File: src/rtl/serial_sub_pkg.sv
// Shared types and helpers for the bit-serial subtractor.
// State encoding and the counter sizing function live here.
package serial_sub_pkg;

    typedef enum logic [1:0] {
        IDLE  = 2'd0,
        SHIFT = 2'd1,
        DONE  = 2'd2
    } state_t;

    // Number of bits needed to hold values 0..n-1.
    function automatic int unsigned clog2(input int unsigned n);
        int unsigned r;
        r = 0;
        for (int i = 0; i < 32; i++) begin
            if ((64'(1) << i) < 64'(n)) begin
                r = unsigned'(i) + 1;
            end
        end
        return r;
    endfunction

endpackage

File: src/rtl/full_subtractor.sv
// One-bit full subtractor: d = x - y - bin, with borrow out.
module full_subtractor (
    input  logic x,
    input  logic y,
    input  logic bin,
    output logic d,
    output logic bout
);

    assign d    = x ^ y ^ bin;
    assign bout = (~x & y) | (~(x ^ y) & bin);

endmodule

File: src/rtl/serial_subtractor.sv
// Bit-serial subtractor: diff = a - b mod 2^WIDTH, one bit per clock, LSB first.
// Define SERIAL_SUB_OVF_EN to add the signed-overflow output ovf.
module serial_subtractor
    import serial_sub_pkg::*;
#(
    parameter int unsigned WIDTH = 8
) (
    input  logic             clk,
    input  logic             rst_n,
    input  logic             start,
    input  logic [WIDTH-1:0] a,
    input  logic [WIDTH-1:0] b,
    output logic             busy,
    output logic             done,
    output logic [WIDTH-1:0] diff,
    output logic             borrow
`ifdef SERIAL_SUB_OVF_EN
    ,
    output logic             ovf
`endif
);

    localparam int unsigned CNT_W = clog2(WIDTH + 1);

    state_t             state_q, state_d;
    logic [WIDTH-1:0]   a_sr_q, a_sr_d;
    logic [WIDTH-1:0]   b_sr_q, b_sr_d;
    logic [WIDTH-1:0]   part_q, part_d;
    logic [WIDTH-1:0]   diff_q, diff_d;
    logic [CNT_W-1:0]   cnt_q, cnt_d;
    logic               brw_q, brw_d;
    logic               borrow_q, borrow_d;
    logic               busy_q, busy_d;
    logic               done_q, done_d;
`ifdef SERIAL_SUB_OVF_EN
    logic               a_msb_q, a_msb_d;
    logic               b_msb_q, b_msb_d;
    logic               ovf_q, ovf_d;
`endif

    logic fs_d;
    logic fs_bout;

    full_subtractor u_fs (
        .x    (a_sr_q[0]),
        .y    (b_sr_q[0]),
        .bin  (brw_q),
        .d    (fs_d),
        .bout (fs_bout)
    );

    // Next-state and datapath updates.
    always_comb begin
        state_d  = state_q;
        a_sr_d   = a_sr_q;
        b_sr_d   = b_sr_q;
        part_d   = part_q;
        diff_d   = diff_q;
        cnt_d    = cnt_q;
        brw_d    = brw_q;
        borrow_d = borrow_q;
        done_d   = 1'b0;
`ifdef SERIAL_SUB_OVF_EN
        a_msb_d  = a_msb_q;
        b_msb_d  = b_msb_q;
        ovf_d    = ovf_q;
`endif

        case (state_q)
            IDLE, DONE: begin
                if (start) begin
                    state_d = SHIFT;
                    a_sr_d  = a;
                    b_sr_d  = b;
                    brw_d   = 1'b0;
                    cnt_d   = '0;
`ifdef SERIAL_SUB_OVF_EN
                    a_msb_d = a[WIDTH-1];
                    b_msb_d = b[WIDTH-1];
`endif
                end else if (state_q == DONE) begin
                    state_d = IDLE;
                end
            end
            SHIFT: begin
                a_sr_d = a_sr_q >> 1;
                b_sr_d = b_sr_q >> 1;
                part_d = {fs_d, part_q[WIDTH-1:1]};
                brw_d  = fs_bout;
                cnt_d  = cnt_q + CNT_W'(1);
                // Last bit: publish the whole result on this edge only.
                if (cnt_q == CNT_W'(WIDTH - 1)) begin
                    state_d  = DONE;
                    diff_d   = part_d;
                    borrow_d = fs_bout;
                    done_d   = 1'b1;
`ifdef SERIAL_SUB_OVF_EN
                    ovf_d    = (a_msb_q != b_msb_q) && (fs_d != a_msb_q);
`endif
                end
            end
            default: begin
                state_d = IDLE;
            end
        endcase

        busy_d = (state_d == SHIFT);
    end

    // State and datapath registers.
    always_ff @(posedge clk or negedge rst_n) begin
        if (!rst_n) begin
            state_q  <= IDLE;
            a_sr_q   <= '0;
            b_sr_q   <= '0;
            part_q   <= '0;
            diff_q   <= '0;
            cnt_q    <= '0;
            brw_q    <= 1'b0;
            borrow_q <= 1'b0;
            busy_q   <= 1'b0;
            done_q   <= 1'b0;
`ifdef SERIAL_SUB_OVF_EN
            a_msb_q  <= 1'b0;
            b_msb_q  <= 1'b0;
            ovf_q    <= 1'b0;
`endif
        end else begin
            state_q  <= state_d;
            a_sr_q   <= a_sr_d;
            b_sr_q   <= b_sr_d;
            part_q   <= part_d;
            diff_q   <= diff_d;
            cnt_q    <= cnt_d;
            brw_q    <= brw_d;
            borrow_q <= borrow_d;
            busy_q   <= busy_d;
            done_q   <= done_d;
`ifdef SERIAL_SUB_OVF_EN
            a_msb_q  <= a_msb_d;
            b_msb_q  <= b_msb_d;
            ovf_q    <= ovf_d;
`endif
        end
    end

    assign busy   = busy_q;
    assign done   = done_q;
    assign diff   = diff_q;
    assign borrow = borrow_q;
`ifdef SERIAL_SUB_OVF_EN
    assign ovf    = ovf_q;
`endif

endmodule

File: config.mk
export PLATFORM = ihp-sg13g2
export DESIGN_NAME = serial_subtractor
export DESIGN_NICKNAME = d
export VERILOG_FILES = /design/src/rtl/serial_sub_pkg.sv /design/src/rtl/full_subtractor.sv /design/src/rtl/serial_subtractor.sv
export SDC_FILE = /design/constraint.sdc
export NUM_CORES = 1
export LEC_CHECK = 0
export BUFFER_PORTS_ARGS = -buffer_cell sg13g2_buf_2
export CORE_MARGIN = 17
export CORE_UTILIZATION = 35
export CTS_CLUSTER_SIZE = 5
export DETAILED_ROUTE_END_ITERATION = 7
export GPL_TIMING_DRIVEN = 0
export PLACE_DENSITY = 0.51
export SLEW_MARGIN = 20
export SYNTH_ARGS = -nofsm -noshare
export SYNTH_HDL_FRONTEND = slang
export SYNTH_SLANG_ARGS = --single-unit
File: constraint.sdc
create_clock -name clk -period 1 [get_ports clk]
set_input_delay 0.2 -clock clk [delete_from_list [all_inputs] [get_ports clk]]
set_output_delay 0.2 -clock clk [all_outputs]
set_load 0.1 [all_outputs]
==> results of run 1 <==
worst max path at each step:
stage,from,slack (ps),depth (start not counted),end
finish,cnt_q[0],70,5,diff[1]
global route,busy,-1,5,b_sr_q[3]
CTS,busy,3,4,part_q[7]
detailed placement,cnt_q[0],-270,5,diff[7]
global placement,start,-20,5,b_sr_q[2]
floorplan,busy,-20,4,borrow
repair_timing:
| action | 4_1_cts | 5_1_grt |
|---|---|---|
| setup buffers | 11 | 7 |
| endpoints found under the setup margin | 20 | 24 |
| pin swaps | 1 | 3 |
| resized for setup | 9 | 5 |
cell type report:
type / instances / area [um2] / area share, %
Sequential cell: 39 / 1918 / 51.79
Multi-Input combinational cell: 74 / 938.0 / 25.33
Timing Repair Buffer: 57 / 497.1 / 13.42
Clock buffer: 15 / 174.2 / 4.704
Inverter: 17 / 94.35 / 2.548
Buffer: 7 / 76.20 / 2.058
Clock inverter: 1 / 5.443 / 0.1470
worst register-to-register path, delay by kind of cell, from the launching register on:
kind | cells | stage delay [ps]
and+or+nand+nor | 2 | 230
DFF | 1 | 220
buffers and inverters | 2 | 210
muxes | 1 | 160
metrics by stage:
stage	instance area [um2]	hold slack, ps
3_5_place_dp	3366	297.0
6_report	3703	151.2
3_3_place_gp	3279	295.1
2_1_floorplan	3016	280.0
4_1_cts	3647	144.2
5_1_grt	3703	132.8
kinds of logic (layout without fill, tap and decap cells):
kind of cell	Yosys count	count (layout)	synth area share (%)
AOI/OAI and AO/OA	24	24	10.24
DFF	39	39	63.43
and+or+nand+nor	30	30	8.976
xor gates and xnor gates	2	2	0.9639
buffers and inverters	24	97	5.542
muxes	18	18	10.84
power by group:
part           internal (mW)  switching (mW)
Sequential              3.16           0.247
Combinational          0.930            1.37
Clock                  0.400           0.364
cells in the mapped netlist:
| library cell | n | area share, % |
|---|---|---|
| dfrbpq_1 | 39 | 63 |
| mux2_1 | 18 | 11 |
| inv_1 | 17 | 3.1 |
| nor2_1 | 15 | 3.6 |
| a221oi_1 | 14 | 6.7 |
| a21o_1 | 4 | 1.7 |
| a21oi_1 | 4 | 1.2 |
| buf_2 | 4 | 1.2 |
| nor3_1 | 3 | 0.90 |
| buf_1 | 2 | 0.48 |
| nand2_1 | 2 | 0.48 |
| nand2b_1 | 2 | 0.60 |
| nand4_1 | 2 | 0.72 |
| nor2b_2 | 2 | 0.84 |
| o21ai_1 | 2 | 0.60 |
| xnor2_1 | 2 | 0.96 |
| and2_1 | 1 | 0.30 |
| and3_1 | 1 | 0.42 |
| buf_8 | 1 | 0.78 |
| nor2_2 | 1 | 0.36 |
| nor4_2 | 1 | 0.72 |
layer usage:
metal / vias to the layer above / routed length, um / share of wire [%]
Metal3: 7 / 2600 / 49
Metal1: 650 / - / -
Metal2: 555 / 2644 / 50
Metal5: - / 0 / 0
Metal4: 0 / 16 / 0.30
placed cells by master, fill, tap and decap left out:
cell type  netlist  final
a21o_1           4      4
a21oi_1          4      4
a221oi_1        14     14
and2_1           1      1
and3_1           1      1
buf_1            2     29
buf_2            4     38
buf_4            0     10
buf_8            1      2
dfrbpq_1        39     35
dfrbpq_2         0      4
inv_1           17     17
inv_2            0      1
mux2_1          18     18
nand2_1          2      1
nand2_2          0      1
nand2b_1         2      2
nand4_1          2      2
nor2_1          15     15
nor2_2           1      1
nor2b_2          2      2
nor3_1           3      3
nor4_2           1      1
o21ai_1          2      2
xnor2_1          2      2
sequential cells by signal, summed over array words and instances, names as in the netlist:
| register | cells |
|---|---|
| a_sr_q | 8 |
| b_sr_q | 8 |
| borrow | 1 |
| brw_q | 1 |
| busy | 1 |
| cnt_q | 4 |
| diff | 8 |
| done | 1 |
| part_q | 7 |
==> flow_metrics.env, run 1 <==
export IMPL_outcome="finished clean"
export IMPL_nNetsFinal=224
export IMPL_finalSetupTns_ps=0
export IMPL_vias=1212
export IMPL_finalHoldViolCount=0
export IMPL_finalPower_mw=6.476
export IMPL_top_usage_layer="Metal2"
export IMPL_maxSlewViolCount=0
export IMPL_num_rows=24
export IMPL_crit_path_max_fanout=5
export IMPL_dpl_cell_count=178
export IMPL_max_freq_ghz=1.070
export IMPL_first_global_vias=1373
export IMPL_root_buffer="buf_4"
export IMPL_syn_area_per_cell_um2=21.98
export IMPL_power_leakage_nw=307.5
export IMPL_dp_hpwl_um=3810
export IMPL_ir_worst_vdd_uv=8109
export IMPL_syn_area_mm2=0.003012
export IMPL_start_util_pct=36.02
export IMPL_dieWidth_um=126.8
export IMPL_antenna_left=0
export IMPL_cts_path_max_buffers=2
export IMPL_use_metal4_pct=0
export IMPL_via_per_inst=5.771
export IMPL_clk_pin_slew_ps=40
export IMPL_grt_usage_pct=5.017
export IMPL_crit_family="simple AND/OR/NAND/NOR gates"
export IMPL_h_tree_depth=3
export IMPL_min_period_ps=934.2
export IMPL_postSynthCellCount=137
export IMPL_rr_endpoint="diff[1]"
export IMPL_ys_warn_count=1
export IMPL_antennaDiodeCount=0
export IMPL_antenna_found_initial=0
export IMPL_tightest_slew_ps=237.5
export IMPL_synth_net_count=156
export IMPL_drtIter0Drc=62
export IMPL_grt_use_metal3_pct=8.625
export IMPL_clock_sinks=39
export IMPL_grt_max_degree=9
export IMPL_wl_per_cell_um=25.05
export IMPL_cts_inserted_buffers=9
export IMPL_cp_arrival_ps=1050
export IMPL_power_density_mw_per_mm2=1749
export IMPL_dieArea_mm2=0.01607
export IMPL_pin_count=30
export IMPL_min_path_cells=3
export IMPL_slew_headroom_pct=90.53
export IMPL_utilization_pct=44.29
export IMPL_worstHoldStart="b[4]"
export IMPL_cts_tree="built"
export IMPL_final_setup_viol_count=0
export IMPL_critPathKind="reg2reg"
export IMPL_timing_critical_path_cells="nand2_2, nor4_2, buf_8, buf_1, mux2_1"
export IMPL_core_area_mm2=0.008361
export IMPL_critPathBufInv=2
export IMPL_max_stage_delay_ps=220
export IMPL_start_kind="flop"
export IMPL_gp_congestion=0.4870
export IMPL_fp_dieH_um=126.8
export IMPL_drive_above_1_share_pct=28.57
export IMPL_reg2regPathDepth=5
export IMPL_instances_no_fill=210
export IMPL_wl_um=5261
export IMPL_yosysUniqueCellTypes=21
export IMPL_tap_cells=0
export IMPL_fin_ws_ps=65.80
export IMPL_ys_ff_latch=39
export IMPL_metal2_usage_pct=11.78
export IMPL_required_ps=1110
export IMPL_drcViolationCount=0
export IMPL_ctsHoldBuffers=0
export IMPL_drv_fanout=0
export IMPL_fin_crit_sh_pct=93.42
export IMPL_io_buffers=29
export IMPL_max_cap_viol_count=0
export IMPL_overflow=0
export IMPL_cp_slowest_cell="dfrbpq_2"
export IMPL_dp_slack_ps=-274.5
export IMPL_grt_first_pass_wirelength_um=8539
export IMPL_min_to="b_sr_q[4]"
export IMPL_clock_latency_ps=230
export IMPL_hold_class="in2reg"
export IMPL_r2r_start="cnt_q[0]"
export IMPL_clock_skew_ps=3.041
export IMPL_regToRegSetupSlack_ps=70
export IMPL_synthToLayoutAreaGrowth_pct=22.95
export IMPL_endpoint_kind="flop"
export IMPL_firstDrtPassIters=4
export IMPL_fillers=521
export IMPL_synth_seq_area_share_pct=63.43
Note: power is estimated with default switching activity, not from simulation.
==> run 2: changes to the inputs <==
Settings changed: RECOVER_POWER from default to 50.
==> flow_metrics.env, run 2 (synthesis results as in run 1) <==
export IMPL_outcome="finished clean"
export IMPL_wl_metal4_um=16
export IMPL_drive_above_1_share_pct=28.10
export IMPL_core_area_mm2=0.008361
export IMPL_fin_crit_sh_pct=93.42
export IMPL_drtIter0Drc=62
export IMPL_regToRegSetupSlack_ps=70
export IMPL_cp_arrival_ps=1050
export IMPL_cts_inserted_buffers=9
export IMPL_min_path_cells=3
export IMPL_dp_slack_ps=-274.5
export IMPL_critPathKind="reg2reg"
export IMPL_grt_usage_pct=5.017
export IMPL_dieWidth_um=126.8
export IMPL_finalHoldViolCount=0
export IMPL_first_global_vias=1373
export IMPL_reg2regPathDepth=5
export IMPL_power_leakage_nw=307.4
export IMPL_fp_dieH_um=126.8
export IMPL_firstDrtPassIters=4
export IMPL_max_freq_ghz=1.070
export IMPL_cts_path_max_buffers=2
export IMPL_cp_slowest_cell="dfrbpq_2"
export IMPL_drcViolationCount=0
export IMPL_antenna_found_initial=0
export IMPL_placed_area_mm2=0.003366
export IMPL_fin_ws_ps=65.80
export IMPL_pwr_share_seq_pct=52.7
export IMPL_rr_endpoint="diff[1]"
export IMPL_hold_class="in2reg"
export IMPL_grt_max_degree=9
export IMPL_h_tree_depth=3
export IMPL_drv_fanout=0
export IMPL_start_kind="flop"
export IMPL_gp_congestion=0.4870
export IMPL_nNetsFinal=224
export IMPL_worstHoldStart="b[4]"
export IMPL_io_buffers=29
export IMPL_start_util_pct=36.02
export IMPL_ir_worst_vdd_uv=8109
export IMPL_power_density_mw_per_mm2=1749
export IMPL_synthToLayoutAreaGrowth_pct=22.89
export IMPL_final_cell_mix="buf_2, dfrbpq_1, buf_1"
export IMPL_wl_um=5258
export IMPL_antenna_left=0
export IMPL_crit_path_max_fanout=5
export IMPL_min_to="b_sr_q[4]"
export IMPL_cts_tree="built"
export IMPL_metal2_length_um=2643
export IMPL_required_ps=1110
export IMPL_vias=1212
export IMPL_slew_headroom_pct=90.53
export IMPL_clock_latency_ps=230
export IMPL_clock_sinks=39
export IMPL_fin_area_mm2=0.003701
export IMPL_finalPower_mw=6.475
export IMPL_endpoint_kind="flop"
export IMPL_tap_cells=0
export IMPL_antennaDiodeCount=0
export IMPL_overflow=0
export IMPL_clock_skew_ps=3.041
export IMPL_clock_power_share_pct=11.8
export IMPL_wl_per_cell_um=25.04
export IMPL_min_period_ps=934.2
export IMPL_tightest_slew_ps=237.5
export IMPL_power_internal_mw=4.494
export IMPL_dr_wl_metal3_um=2597
export IMPL_num_rows=24
export IMPL_p_switching_mw=1.981
export IMPL_dieArea_mm2=0.01607
export IMPL_maxSlewViolCount=0
export IMPL_final_common_cell="buf_2"
export IMPL_via_per_inst=5.771
export IMPL_utilization_pct=44.27
export IMPL_dp_hpwl_um=3810
export IMPL_p_sw_share_pct=30.59
export IMPL_grt_first_pass_wirelength_um=8539
export IMPL_ctsHoldBuffers=0
export IMPL_max_stage_delay_ps=220
export IMPL_clk_pin_slew_ps=40
export IMPL_root_buffer="buf_4"
export IMPL_r2r_start="cnt_q[0]"
export IMPL_max_cap_viol_count=0
export IMPL_timing_critical_path_cells="nand2_2, nor4_2, buf_8, buf_1, mux2_1"
export IMPL_combPwrFrac_pct=35.5
export IMPL_final_setup_viol_count=0
export IMPL_pin_count=30
run 2: cell count changes in the layout (fill, tap and decap cells not counted):
cell	change
buf_1	+1
buf_2	-1
run 2: per-stage QoR:
step / std cells / setup TNS, ps / hold WS (ps)
final: 210 / 0 / 151.2
after global routing: 210 / -1.318 / 132.8
after CTS: 204 / 0 / 144.2
after detailed placement: 178 / -3269 / 297.0
after global placement: 166 / -84.14 / 295.1
after floorplan: 137 / -188.9 / 280.0
run 2: area by class of cell:
class | instances | area (um2)
Buffer | 7 | 76.20
Timing Repair Buffer | 57 | 495.3
Fill cell | 521 | 4659
Multi-Input combinational cell | 74 | 938.0
Clock inverter | 1 | 5.443
Clock buffer | 15 | 174.2
Sequential cell | 39 | 1918
Inverter | 17 | 94.35
run 2: layer usage:
layer | vias up | part of all wire (%) | global-route usage (%)
Metal1 | 650 | - | -
Metal2 | 555 | 50 | 11.78
Metal3 | 7 | 49 | 8.625
Metal4 | 0 | 0.30 | 0
Metal5 | - | 0 | 0
run 2: power groups by stage:
stage / combinational, mW / sequential [mW] / clock, mW
after floorplan: 1.02 / 4.04 / 0
after global placement: 2.06 / 3.42 / 0
after detailed placement: 2.15 / 3.44 / 0
after CTS: 2.24 / 3.43 / 0.786
after global routing: 2.49 / 3.47 / 0.856
final: 2.30 / 3.41 / 0.764
run 2: what timing repair did:
action | 4_1_cts | 5_1_grt
hold endpoints to repair | 0 | 0
setup buffers | 11 | 7
gates resized for setup | 9 | 5
pin swaps | 1 | 3
setup endpoints to repair | 20 | 24
run 2: worst max path at each step:
stage / cells after the start / start / end / slack [ps]
after floorplan: 4 / busy / borrow / -20
after global placement: 5 / start / b_sr_q[2] / -20
after detailed placement: 5 / cnt_q[0] / diff[7] / -270
after CTS: 4 / busy / part_q[7] / 3
after global routing: 5 / busy / b_sr_q[3] / -1
final: 5 / cnt_q[0] / diff[1] / 70
run 2: critical path: cells and delay by family, from the launching register on:
kind / cells / cell delay [ps]
and+or+nand+nor: 2 / 230
buffers and inverters: 2 / 210
muxes: 1 / 160
DFF: 1 / 220
==> run 3: changes to the inputs <==
--- a/config.mk
+++ b/config.mk
@@ -11,5 +11,5 @@
 export CTS_CLUSTER_SIZE = 5
 export DETAILED_ROUTE_END_ITERATION = 7
-export GPL_TIMING_DRIVEN = 0
+export GPL_TIMING_DRIVEN = 1
 export PLACE_DENSITY = 0.51
 export RECOVER_POWER = 50
==> constraint.sdc (replaced) <==
create_clock -name clk -period 1 [get_ports clk]
set_input_delay 0.05 -clock clk [delete_from_list [all_inputs] [get_ports clk]]
set_output_delay 0.05 -clock clk [all_outputs]
set_load 0.1 [all_outputs]
==> flow_metrics.env, run 3 (synthesis results as in run 1) <==
export IMPL_outcome="finished clean"
export IMPL_post_cts_setup_buffers=0
export IMPL_max_freq_ghz=1.111
export IMPL_final_cell_mix="dfrbpq_1, buf_2, buf_1"
export IMPL_gp_congestion=0.4875
export IMPL_clock_latency_ps=230
export IMPL_power_density_mw_per_mm2=1703
export IMPL_fillers=519
export IMPL_tightest_slew_ps=428.9
export IMPL_maxSlewViolCount=0
export IMPL_start_kind="flop"
export IMPL_dp_hpwl_um=3838
export IMPL_drive_above_1_share_pct=21.95
export IMPL_root_buffer="buf_4"
export IMPL_first_global_vias=1336
export IMPL_clock_sinks=39
export IMPL_h_tree_depth=3
export IMPL_fp_dieH_um=126.8
export IMPL_wl_per_cell_um=24.14
export IMPL_io_buffers=29
export IMPL_synthToLayoutAreaGrowth_pct=22.35
export IMPL_vias=1160
export IMPL_clock_skew_ps=4.657
export IMPL_final_setup_viol_count=0
export IMPL_antenna_found_initial=0
export IMPL_grt_first_pass_wirelength_um=7977
export IMPL_cp_arrival_ps=1010
export IMPL_drcViolationCount=0
export IMPL_crit_path_max_fanout=6
export IMPL_finalPower_mw=6.276
export IMPL_ir_worst_vdd_uv=7455
export IMPL_finalHoldViolCount=0
export IMPL_nNetsFinal=219
export IMPL_slew_headroom_pct=82.89
export IMPL_grt_max_degree=9
export IMPL_drv_fanout=0
export IMPL_num_rows=24
export IMPL_core_area_mm2=0.008361
export IMPL_firstDrtPassIters=4
export IMPL_tap_cells=0
export IMPL_rsz0062_at_grt="no"
export IMPL_utilization_pct=44.08
export IMPL_fin_crit_sh_pct=90.02
export IMPL_cts_tree="built"
export IMPL_min_period_ps=900.2
export IMPL_critPathKind="reg2reg"
export IMPL_power_leakage_nw=308.4
export IMPL_grt_usage_pct=4.688
export IMPL_required_ps=1110
export IMPL_max_cap_viol_count=0
export IMPL_overflow=0
export IMPL_clk_pin_slew_ps=40
export IMPL_drtIter0Drc=94
export IMPL_cts_inserted_buffers=9
export IMPL_cts_path_max_buffers=2
export IMPL_dieArea_mm2=0.01607
export IMPL_dieWidth_um=126.8
export IMPL_antennaDiodeCount=0
export IMPL_wl_um=4948
export IMPL_pin_count=30
export IMPL_final_common_cell="dfrbpq_1"
export IMPL_via_per_inst=5.659
export IMPL_start_util_pct=36.02
export IMPL_antenna_left=0
export IMPL_endpoint_kind="flop"
export IMPL_hold_class="in2reg"
[run 3: power by group]
group	switching, mW	internal, mW
Combinational	1.33	0.810
Sequential	0.226	3.16
Clock	0.358	0.400
[run 3: worst paths after layout]
path	end	depth (start not counted)	slack, ps	start
hold reg to reg	b_sr_q[3]	2	310	b_sr_q[3]
max in group asynchronous	part_q[1]	3	490	rst_n
min in group asynchronous	cnt_q[0]	1	120	rst_n
hold / removal	b_sr_q[0]	3	10	b[0]
setup reg to reg	diff[0]	4	100	cnt_q[0]
setup / recovery	diff[0]	4	100	cnt_q[0]
[run 3: per-stage QoR]
| step | hold WS, ps | setup WS (ps) | TNS [ps] | std cells | area (um2) |
|---|---|---|---|---|---|
| global placement | 236.1 | 76.41 | 0 | 180 | 3366 |
| CTS | 1.258 | 41.36 | 0 | 204 | 3676 |
| detailed placement | 239.4 | 59.93 | 0 | 180 | 3366 |
| floorplan | 147.0 | -23.62 | -188.9 | 137 | 3016 |
| global route | 4.645 | 33.53 | 0 | 205 | 3685 |
| finish | 11.66 | 99.76 | 0 | 205 | 3685 |
[run 3: repair_timing]
item / in CTS / in global routing
hold buffers: 8 / 1
gates resized for setup: 0 / 3
endpoints found under the hold margin: 8 / 1
setup endpoints to repair: 0 / 15
[run 3: metal layers]
metal,part of all wire (%),track usage (%),routed length [um],vias to the layer above
Metal5,0,0,0,-
Metal4,0.85,0,42,0
Metal3,47,7.682,2319,11
Metal2,52,11.52,2587,504
Metal1,-,-,-,645
[run 3: cell type report]
cell class                      count  area, um2  area share (%)
Inverter                           17      92.53           2.511
Timing Repair Buffer               59      564.3           15.31
Clock inverter                      1      5.443          0.1477
Clock buffer                       15      174.2           4.727
Multi-Input combinational cell     74      934.4           25.36
Sequential cell                    39       1914           51.94
[run 3: critical path, stage by stage, from the launching register on]
cell	delay, ps
dfrbpq_1	190
nand2_1	100
nor4_2	160
buf_2	160
mux2_1	170
